## src/rtl/sccb_cfg_pkg.sv

```systemverilog
// Shared types and table-entry helpers for the SCCB configuration sequencer.
// Entries are passed zero-extended to 64 bits together with their real width,
// so the helpers serve any REG_W/VAL_W combination up to 64 bits in total.
package sccb_cfg_pkg;

    typedef enum logic [3:0] {
        ST_IDLE     = 4'd0,
        ST_FETCH    = 4'd1,
        ST_WAIT_ROM = 4'd2,
        ST_DECODE   = 4'd3,
        ST_WRITE    = 4'd4,
        ST_WAIT_ACK = 4'd5,
        ST_DELAY    = 4'd6,
        ST_NEXT     = 4'd7,
        ST_DONE     = 4'd8,
        ST_ERROR    = 4'd9
    } seq_state_t;

    // Width of the delay-length field in the low bits of a DELAY marker.
    localparam int unsigned DELAY_N_W = 4;

    // END marker: every bit of the entry is one.
    function automatic logic is_end_marker(input logic [63:0] entry, input int unsigned entry_w);
        logic [63:0] mask;
        mask = (64'd1 << entry_w) - 64'd1;
        return (entry & mask) == mask;
    endfunction

    // DELAY marker: all ones above the delay field. END also matches, so decode END first.
    function automatic logic is_delay_marker(input logic [63:0] entry, input int unsigned entry_w);
        logic [63:0] mask;
        mask = ((64'd1 << entry_w) - 64'd1) & ~64'hF;
        return (entry & mask) == mask;
    endfunction

    // Delay length n of a DELAY marker; the wait lasts n+1 units.
    function automatic logic [DELAY_N_W-1:0] delay_units(input logic [63:0] entry);
        return entry[DELAY_N_W-1:0];
    endfunction

endpackage

```

## src/rtl/cfg_delay_timer.sv

```systemverilog
// Delay timer for DELAY markers: a load of n arms a single down-counter for
// (n+1)*DELAY_UNIT cycles; expired is high once the counter has reached zero.
module cfg_delay_timer
    import sccb_cfg_pkg::*;
#(
    parameter int unsigned DELAY_UNIT = 250000
) (
    input  logic                 clk,
    input  logic                 rst_n,
    input  logic                 load,
    input  logic [DELAY_N_W-1:0] units,
    output logic                 expired
);

    localparam int unsigned CNT_W = $clog2(16 * DELAY_UNIT);
    localparam logic [CNT_W-1:0] UNIT_C = CNT_W'(DELAY_UNIT);

    logic [CNT_W-1:0] cnt_r;
    logic [CNT_W-1:0] load_val_s;

    // Load value counts down to zero, so one less than the total wait.
    assign load_val_s = (CNT_W'(units) + CNT_W'(1)) * UNIT_C - CNT_W'(1);

    // Down-counter: reload on request, otherwise count to zero and hold.
    always_ff @(posedge clk or negedge rst_n) begin
        if (!rst_n) begin
            cnt_r <= '0;
        end else if (load) begin
            cnt_r <= load_val_s;
        end else if (cnt_r != '0) begin
            cnt_r <= cnt_r - CNT_W'(1);
        end else begin
            cnt_r <= cnt_r;
        end
    end

    assign expired = (cnt_r == '0);

endmodule

```

## src/rtl/sccb_config_sequencer.sv

```systemverilog
// Walks the camera register-init table and issues one SCCB write per entry.
// Optional build macro CFG_SEQ_RETRY_EN: a NACKed write is re-issued up to
// MAX_RETRY times before the sequence stops in ERROR; without it the first
// NACK stops the sequence.
module sccb_config_sequencer
    import sccb_cfg_pkg::*;
#(
    parameter int unsigned ADDR_W     = 8,
    parameter int unsigned REG_W      = 8,
    parameter int unsigned VAL_W      = 8,
    parameter int unsigned DELAY_UNIT = 250000,
    parameter int unsigned MAX_RETRY  = 3
) (
    input  logic                   clk,
    input  logic                   rst_n,
    input  logic                   start,
    output logic [ADDR_W-1:0]      rom_addr,
    input  logic [REG_W+VAL_W-1:0] rom_data,
    output logic                   wr_valid,
    input  logic                   wr_ready,
    output logic [REG_W-1:0]       wr_reg,
    output logic [VAL_W-1:0]       wr_val,
    input  logic                   wr_done,
    input  logic                   wr_nack,
    output logic                   busy,
    output logic                   done,
    output logic                   error,
    output logic [ADDR_W-1:0]      entry_idx
);

    localparam int unsigned ENTRY_W = REG_W + VAL_W;
    localparam logic [ADDR_W-1:0] IDX_LAST = '1;

    seq_state_t        state_r, state_s;
    logic [ADDR_W-1:0] idx_r;
    logic [REG_W-1:0]  wr_reg_r;
    logic [VAL_W-1:0]  wr_val_r;
    logic              wr_valid_r, busy_r, done_r, error_r;
    logic              entry_end_s, entry_delay_s;
    logic              timer_load_s, timer_expired_s;
    logic              retry_ok_s;

    assign entry_end_s   = is_end_marker(64'(rom_data), ENTRY_W);
    assign entry_delay_s = is_delay_marker(64'(rom_data), ENTRY_W);

    cfg_delay_timer #(
        .DELAY_UNIT (DELAY_UNIT)
    ) u_delay_timer (
        .clk     (clk),
        .rst_n   (rst_n),
        .load    (timer_load_s),
        .units   (delay_units(64'(rom_data))),
        .expired (timer_expired_s)
    );

`ifdef CFG_SEQ_RETRY_EN
    localparam int unsigned RETRY_W = (MAX_RETRY < 1) ? 1 : $clog2(MAX_RETRY + 1);
    logic [RETRY_W-1:0] retry_r;

    assign retry_ok_s = (retry_r < RETRY_W'(MAX_RETRY));

    // Retries spent on the current entry; cleared whenever a new entry is decoded.
    always_ff @(posedge clk or negedge rst_n) begin
        if (!rst_n) begin
            retry_r <= '0;
        end else if (state_r == ST_DECODE) begin
            retry_r <= '0;
        end else if ((state_r == ST_WAIT_ACK) && wr_done && wr_nack && retry_ok_s) begin
            retry_r <= retry_r + RETRY_W'(1);
        end else begin
            retry_r <= retry_r;
        end
    end
`else
    assign retry_ok_s = 1'b0;
`endif

    // Next-state decode and delay-timer load.
    always_comb begin
        state_s      = state_r;
        timer_load_s = 1'b0;
        case (state_r)
            ST_IDLE, ST_DONE, ST_ERROR: begin
                if (start) state_s = ST_FETCH;
                else       state_s = state_r;
            end
            ST_FETCH:    state_s = ST_WAIT_ROM;
            ST_WAIT_ROM: state_s = ST_DECODE;
            ST_DECODE: begin
                if (entry_end_s) begin
                    state_s = ST_DONE;
                end else if (entry_delay_s) begin
                    state_s      = ST_DELAY;
                    timer_load_s = 1'b1;
                end else begin
                    state_s = ST_WRITE;
                end
            end
            // wr_valid is high for exactly the cycles spent here.
            ST_WRITE: begin
                if (wr_ready) state_s = ST_WAIT_ACK;
                else          state_s = ST_WRITE;
            end
            ST_WAIT_ACK: begin
                if (!wr_done)        state_s = ST_WAIT_ACK;
                else if (!wr_nack)   state_s = ST_NEXT;
                else if (retry_ok_s) state_s = ST_WRITE;
                else                 state_s = ST_ERROR;
            end
            ST_DELAY: begin
                if (timer_expired_s) state_s = ST_NEXT;
                else                 state_s = ST_DELAY;
            end
            // No wrap: the last slot ends the sequence even without an END marker.
            ST_NEXT: begin
                if (idx_r == IDX_LAST) state_s = ST_DONE;
                else                   state_s = ST_FETCH;
            end
            default: state_s = ST_IDLE;
        endcase
    end

    // State register.
    always_ff @(posedge clk or negedge rst_n) begin
        if (!rst_n) state_r <= ST_IDLE;
        else        state_r <= state_s;
    end

    // Table index: zero on a fresh start, advance on NEXT, hold otherwise (holds failing index).
    always_ff @(posedge clk or negedge rst_n) begin
        if (!rst_n) begin
            idx_r <= '0;
        end else if ((state_s == ST_FETCH) && (state_r != ST_NEXT)) begin
            idx_r <= '0;
        end else if ((state_s == ST_FETCH) && (state_r == ST_NEXT)) begin
            idx_r <= idx_r + ADDR_W'(1);
        end else begin
            idx_r <= idx_r;
        end
    end

    // Capture the write payload at decode so it stays stable through handshake and retries.
    always_ff @(posedge clk or negedge rst_n) begin
        if (!rst_n) begin
            wr_reg_r <= '0;
            wr_val_r <= '0;
        end else if ((state_r == ST_DECODE) && (state_s == ST_WRITE)) begin
            wr_reg_r <= rom_data[ENTRY_W-1:VAL_W];
            wr_val_r <= rom_data[VAL_W-1:0];
        end else begin
            wr_reg_r <= wr_reg_r;
            wr_val_r <= wr_val_r;
        end
    end

    // Registered handshake and status flags, derived from the state being entered.
    always_ff @(posedge clk or negedge rst_n) begin
        if (!rst_n) begin
            wr_valid_r <= 1'b0;
            busy_r     <= 1'b0;
            done_r     <= 1'b0;
            error_r    <= 1'b0;
        end else begin
            wr_valid_r <= (state_s == ST_WRITE);
            busy_r     <= !((state_s == ST_IDLE) || (state_s == ST_DONE) || (state_s == ST_ERROR));
            done_r     <= (state_s == ST_DONE);
            error_r    <= (state_s == ST_ERROR);
        end
    end

    assign rom_addr  = idx_r;
    assign entry_idx = idx_r;
    assign wr_valid  = wr_valid_r;
    assign wr_reg    = wr_reg_r;
    assign wr_val    = wr_val_r;
    assign busy      = busy_r;
    assign done      = done_r;
    assign error     = error_r;

endmodule

```

## config.mk

```make
export PLATFORM = ihp-sg13g2
export DESIGN_NAME = sccb_config_sequencer
export DESIGN_NICKNAME = d
export VERILOG_FILES = /design/src/rtl/sccb_cfg_pkg.sv /design/src/rtl/cfg_delay_timer.sv /design/src/rtl/sccb_config_sequencer.sv
export SDC_FILE = /design/constraint.sdc
export NUM_CORES = 1
export LEC_CHECK = 0
export ABC_AREA = 1
export BUFFER_PORTS_ARGS = -buffer_cell sg13g2_buf_2
export CAP_MARGIN = 5
export CELL_PAD_IN_SITES_DETAIL_PLACEMENT = 1
export CELL_PAD_IN_SITES_GLOBAL_PLACEMENT = 2
export CORE_AREA = 18 18 151 141
export DETAILED_ROUTE_END_ITERATION = 16
export DIE_AREA = 0 0 169 159
export PLACE_DENSITY_LB_ADDON = 0.1
export SYNTH_ARGS = -nofsm -noshare
export SYNTH_HDL_FRONTEND = slang
export SYNTH_HIERARCHICAL = 1
export SYNTH_SLANG_ARGS = --single-unit
```

## constraint.sdc

```tcl
create_clock -name clk -period 2.4 [get_ports clk]
set_input_delay 0.12 -clock clk [delete_from_list [all_inputs] [get_ports clk]]
set_output_delay 0.12 -clock clk [all_outputs]
set_load 0.005 [all_outputs]
```

* After elaboration in Yosys (flattened, before gate mapping)
Index checks and enable logic that the tools add are counted.
** Storage, ports and cells
- Bits in registers :: 54
- Output and inout bits :: 36
- Logic and storage cells :: 60
** Operators by class
- $add $sub $neg :: 4
- Multipliers :: 1
- Equality and inequality tests :: 17
- Mux-type cells :: 16
- Reductions and logical operators :: 13
** Operator list (number)
- 2-to-1 mux 22 bit :: 2
- subtractor 22 x 1 -> 22 bit, second input constant :: 2
- case mux 4 bit (8 select lines) :: 1
- zero test 22 bit :: 1
- multiplier 22 x 14 -> 18 bit, second input constant :: 1
- nonzero test 22 bit :: 1
- equality test 4 x 3 -> 1 bit, second input constant :: 5
- 2-to-1 mux 4 bit :: 5
- equality test 16 bit, second input constant :: 1
- equality test 4 bit, second input constant :: 4
- 2-to-1 mux 8 bit :: 2
- equality test 12 bit, second input constant :: 1
- adder 8 x 1 -> 8 bit, second input constant :: 1
- equality test 4 x 1 -> 1 bit, second input constant :: 2
- equality test 4 x 2 -> 1 bit, second input constant :: 2
- equality test 8 bit, second input constant :: 1
- zero test 4 bit :: 2
- adder 4 x 1 -> 5 bit, second input constant :: 1
- 2-to-1 mux 1 bit :: 5
- != test 4 x 3 -> 1 bit, second input constant :: 1
- nonzero test 2 bit :: 2
- logical AND 1 bit :: 3
- OR reduction 3 bit :: 1
- logical OR 1 bit :: 2
- other kinds (2) :: 2

* Longest topological paths before layout
- Word-level depth :: 8
- Depth in mapped cells :: 16
- Gate-level depth less buffers :: 16

* Hierarchy
The synthesis kept the hierarchy.
** By module, submodules not included
- sccb_config_sequencer :: times used 1, cells an instance 208, area an instance 3008.3 um^2, seq. area each 1567.6 um^2
- cfg_delay_timer :: times used 1, cells an instance 185, area an instance 2447.6 um^2, seq. area each 1077.8 um^2

* Least setup slack after synthesis
No wires, ideal clock.
- Path kind :: reg2reg
- Start point :: register u_delay_timer.cnt_r[0]
- End point :: register idx_r[0], in the netlist entry_idx[0]
- Library setup time :: 0.120 ns
- Data arrival time :: 1.529 ns
- Data required time :: 2.280 ns
- Slack :: 0.751 ns
- Stages on the path, launching flop included :: 17
- Path buffers :: 0
- Path through :: dfrbpq_1 > nor2_2 > nand2_2 > nor2_2 > nand3_1 > nor3_2 > nand3_1 > inv_1 > o21ai_1 > nand2_1 > nor2b_1 > nand2_2 > nand2_1 > nor2_2 > inv_1 > nand2_1 > nand2_1
** Between the ends
- Longest elaborated chain between the ends :: 6
- Elaborated cells between the ends (all ways) :: 8
** Ends and longest elaborated chain
- from (decl) :: line cfg_delay_timer.sv:18 : logic [CNT_W-1:0] cnt_r;
- from (signal assigned) :: line cfg_delay_timer.sv:29 : cnt_r <= load_val_s;
- from (signal assigned) :: line cfg_delay_timer.sv:31 : cnt_r <= cnt_r - CNT_W'(1);
- from (signal assigned) :: line cfg_delay_timer.sv:33 : cnt_r <= cnt_r;
- zero test 22 bit (*) :: line cfg_delay_timer.sv:37 : assign expired = (cnt_r == '0);
- via timer_expired_s :: line sccb_config_sequencer.sv:40 : logic timer_load_s, timer_expired_s;
- 2-to-1 mux 1 bit (*) :: line sccb_config_sequencer.sv:111 : if (timer_expired_s) state_s = ST_NEXT;
- case mux 4 bit (8 select lines) (*) :: line sccb_config_sequencer.sv:82 : case (state_r)
- via state_s[0] :: line sccb_config_sequencer.sv:34 : seq_state_t state_r, state_s;
- equality test 4 x 1 -> 1 bit (*) :: line sccb_config_sequencer.sv:133, sccb_config_sequencer.sv:135
- logical AND 1 bit (on tied branches) :: line sccb_config_sequencer.sv:133, sccb_config_sequencer.sv:135
- 2-to-1 mux 8 bit or nonzero test 2 bit (tied branches)
- to (signal assigned) :: line sccb_config_sequencer.sv:136 : idx_r <= idx_r + ADDR_W'(1);
- to (signal assigned) :: line sccb_config_sequencer.sv:138 : idx_r <= idx_r;
- to (decl) :: line sccb_config_sequencer.sv:35 : logic [ADDR_W-1:0] idx_r;
Mark *: on every way through the listed nets, which the timed path passes. The rest lies on a longest branch.
A chain may end at the register's enable or synchronous reset.

* Final worst setup path
- Start point :: register u_delay_timer.cnt_r[0]
- End point :: register wr_reg_r[0], in the netlist wr_reg[0]
** Between the ends
- Longest elaborated chain between the ends :: 5
** Ends and longest elaborated chain
- zero test 22 bit :: line cfg_delay_timer.sv:37
- via timer_expired_s :: line sccb_config_sequencer.sv:40
- 2-to-1 mux 1 bit :: line sccb_config_sequencer.sv:111
- case mux 4 bit (8 select lines) :: line sccb_config_sequencer.sv:82
- via state_s[0] :: line sccb_config_sequencer.sv:34
- equality test 4 x 3 -> 1 bit :: line sccb_config_sequencer.sv:147 : end else if ((state_r == ST_DECODE) && (state_s == ST_WRITE)) begin
- logical AND 1 bit :: line sccb_config_sequencer.sv:147
- to (signal assigned) :: line sccb_config_sequencer.sv:148 : wr_reg_r <= rom_data[ENTRY_W-1:VAL_W];
- to (signal assigned) :: line sccb_config_sequencer.sv:151 : wr_reg_r <= wr_reg_r;
- to (decl) :: line sccb_config_sequencer.sv:36 : logic [REG_W-1:0] wr_reg_r;
The timed path passes the listed nets, and every way through them passes these cells.

==> results.env <==
SKEW_NS=0.00862
DOMINANTREGCELLSYNTH='sg13g2_dfrbpq_1'
START_KIND='register'
POST_CTS.RESIZED_INSTANCES=0
INITIAL_UTILIZATION=0.340
WL_METAL3_UM=4910
SYNTH_XOR_AREA_FRAC=0.0319
MULTI_INPUT_AREA_UM2=2460
WORST_HOLD_PATH.NUM_CELLS=3
NETSWITCHINGFRACTION=0.253
DETAIL-ROUTE-ANTENNA-NETS=0
YS_WARN_COUNT=4
GRT_USAGE=0.0616
FIRSTDRTPASSITERS=4
FF_LATCH_AREA_UM2=2650
SYNTH_SIMPLE_GATE_AREA_SHARE=0.353
SEQPWRFRAC=0.631
CTSLONGESTPATHBUFFERS=2
SETUP.WORST_PATH.END_CLASS='register'
MAX_FANOUT_VIOLATION_COUNT=0
TRITONCTS='done'
CORE-AREA_UM2=16000
GPL.FINAL_WEIGHTED_CONGESTION=0.506
INSERTION_DELAY_NS=0.24
POWER.STATIC_LEAKAGE_nW=591
NETLIST_TOP_CELLS_COUNT='sg13g2_nand2_1, sg13g2_dfrbpq_1, sg13g2_nand3_1'
P_SW_uW=644
CTS_HTREE_LEVELS=3
POST_SYNTHESIS_COMPOUND_GATE_AREA_FRACTION=0.0655
DRT_ITER0_DRC=82
LAYOUT-AREA-OVERHEAD-VS-SYNTH_PCT=12.5
TAP-CELL-COUNT=0
GRT_SETUP_UNREPAIRED='no'
POWER_PER_CELL_AREA_nW_PER_UM2=415
POST_ROUTE_CELLS_DRIVE_ABOVE_1_SHARE=0.180
LAYOUT_WORST_PATH_CYCLE_SHARE=0.811
MAPPEDNETLISTNETS=415
CELL_AREA_AFTER_TECHNOLOGY_MAPPING_UM2=5460
VDD.IR_DROP.WORST_mV=2.73
VIASPERCELL=5.66
FINAL_PERIOD_MINUS_WORST_SETUP_SLACK_NS=1.95
SYNTH_AREA_LEADER_CELL='sg13g2_dfrbpq_1'
WL_PER_CELL_UM=25.0
HP-CLASS='in -> reg'
DETAILROUTE.VIA_COUNT=2641
DRV_CAP=0
SYNTH-SEQ-AREA-SHARE=0.485
POWER_SHARE_OF_THE_COMBINATIONAL_GROUP=0.234
WIRE_LENGTH_OF_THE_FIRST_GLOBAL_ROUTING_PASS_UM=19100
POWER.INTERNAL_mW=1.90
WORST_R2R_PATH_DEPTH=16
CP_COMMON_CELL='sg13g2_nand3_1'
TNS_NS=0
FIRST_GLOBAL_VIAS=2979
SLEW_HEADROOM=0.817
DR_WL_METAL4_UM=68
SYNTH_TOP_CELLS_BY_AREA='sg13g2_dfrbpq_1, sg13g2_nand2_1, sg13g2_nand3_1'
STATUS='finished, final reports clean'
ANTENNA_FOUND_INITIAL=0
DETAILED_ROUTING_WIRELENGTH_ON_METAL2_UM=6680
ROUTE.DETAILED.DRC=0
FINISH.NET_COUNT=489
ROUTED_WIRELENGTH_UM=11700
CTS_INSERTED_BUFFERS=9
CTS_HOLD_BUF=0
I_O_PIN_COUNT=58
CTS_NUM_SINKS=54
POWER.TOTAL_mW=2.55
CP.REQUIRED_NS=2.53
GLOBAL_ROUTE.OVERFLOW_TOTAL=0
CPPEAKSTAGEDELAY_NS=0.25
PLACEMENT_ROWS=32
CRIT_FANOUT=7
CRIT_CHAIN='nor2_2, nand2_2, nor2_2, nand3_1, nor3_2, nand3_1, inv_1, o21ai_1, nand2_1, nor2b_1, nand2_2, nor3_2, buf_1, buf_1, nand3_1, nand2_1'
AVGSYNTHCELLAREA_UM2=13.9
FINAL-MAX-SLEW-VIOLATION-COUNT=0
TIMING_WORST_SETUP_PATH_TYPE='reg -> reg'
POSTSYNTHREGISTERBITS=54
FP.DIEW_UM=169
GRT_MAX_DEGREE=9
ANTENNA_CELLS=0
DOMINANT_CELL_BY_COUNT_IN_THE_SYNTHESIZED_NETLIST='sg13g2_nand2_1'
SYNTH_MUX_AREA_FRAC=0
SETUP_VIOL=0
PORT-BUFFER-COUNT=57
MAX_CLOCK_FREQ_MHz=514
SYNTH_COMB_AREA_LEADER='simple AND/OR/NAND/NOR gates'
PWR-SHARE-CLK=0.135
SYNTHCELLS=393
DIE-AREA_UM2=26900
WORST_SETUP_HOLD_PATH_CLK_SLEW_NS=0.06
FINAL-HOLD-VIOLATION-COUNT=0
WORST_EP_ARRIVAL_TIME_NS=2.08
CTS.REPAIR_TIMING.SETUP_BUFFER_COUNT=0
FILLERS=1211
LARGEST-REGISTER='u_delay_timer/cnt_r'
TIMING_WORST_SLEW_PIN_VALUE_NS=0.460
LARGEST_REGISTER_FF_COUNT=22
SLOWEST_STAGE='sg13g2_nand3_1'
PLACE_HPWL_UM=9270
SYNTH_CELL_TYPES=27
YOSYS.AREA.TOP_TYPE_SHARE=0.485
DIE-HEIGHT_UM=159
CLOCKROOTBUFFER='sg13g2_buf_4'
-- placed cells by master, fill, tap and decap left out, types with 2 or more instances in the layout --
cell type          n
sg13g2_nand2_1   108
sg13g2_buf_2      57
sg13g2_dfrbpq_1   54
sg13g2_nand3_1    43
sg13g2_inv_1      42
sg13g2_nor2_1     38
sg13g2_buf_1      20
sg13g2_a21oi_1    19
sg13g2_o21ai_1    13
sg13g2_nor3_1     10
sg13g2_nor2b_1    10
sg13g2_buf_4      10
sg13g2_xnor2_1     9
sg13g2_nor2_2      6
sg13g2_nand4_1     5
sg13g2_nand2_2     4
sg13g2_nor3_2      3
sg13g2_xor2_1      3
sg13g2_nand2b_1    3
sg13g2_a21oi_2     3
sg13g2_and3_1      2
-- worst max-delay path, delay by kind of cell, from the launching register on --
kind	cells	cell delay, ns
buffers and inverters	3	0.37
AO/OA/AOI/OAI	1	0.06
AND/OR/NAND/NOR	12	1.20
flip-flops	1	0.20
-- metal layers --
metal | global-route usage | share of wire
Metal2 | 0.159 | 0.57
Metal3 | 0.0938 | 0.42
Metal4 | 0.000837 | 0.0058
Metal5 | 0 | 0
-- area by class of cell --
class,count,share of cell area
clock inverters,2,0.00177
multi-input cells,284,0.400
inverters,40,0.0355
repair buffers,78,0.110
flip-flops and latches,54,0.431
clock buffers,9,0.0213
-- per-stage QoR --
stage          hold WS (ns)  cell area, µm²  std cells  setup WS (ns)   util
2_1_floorplan         0.217            5460        393          0.751      -
3_3_place_gp          0.277            6000        456          0.465  0.374
3_5_place_dp          0.283            6000        456          0.431  0.374
4_1_cts              0.0410            6140        467          0.402  0.383
5_1_grt              0.0342            6140        467          0.165  0.383
6_report             0.0563            6140        467          0.453  0.383
-- final timing paths --
kind	startpoint	to	slack, ns
max	u_delay_timer/cnt_r[0]	wr_reg[0]	0.45
min	rom_data[4]	wr_val[4]	0.06
max reg2reg	u_delay_timer/cnt_r[0]	wr_reg[0]	0.45
min reg2reg	wr_reg[2]	wr_reg[2]	0.29
max in group asynchronous	rst_n	u_delay_timer/cnt_r[14]	1.57
min in group asynchronous	rst_n	entry_idx[6]	0.14
-- power by group through the flow --
stage                     Clock, mW  Sequential (mW)  Combinational [mW]
after floorplan                   0             1.61               0.347
after global placement            0             1.63               0.609
after detailed placement          0             1.63               0.613
after CTS                     0.361             1.61               0.615
after global routing          0.397             1.63               0.693
final                         0.344             1.61               0.597
-- cells by family (layout without fill, tap and decap cells) --
family | Yosys count | in the layout
and+or+nand+nor | 235 | 235
buffers and inverters | 55 | 129
DFF | 54 | 54
xor gates and xnor gates | 12 | 12
AOI/OAI and AO/OA | 37 | 37
No activity file was read; power rests on OpenSTA's default activity.
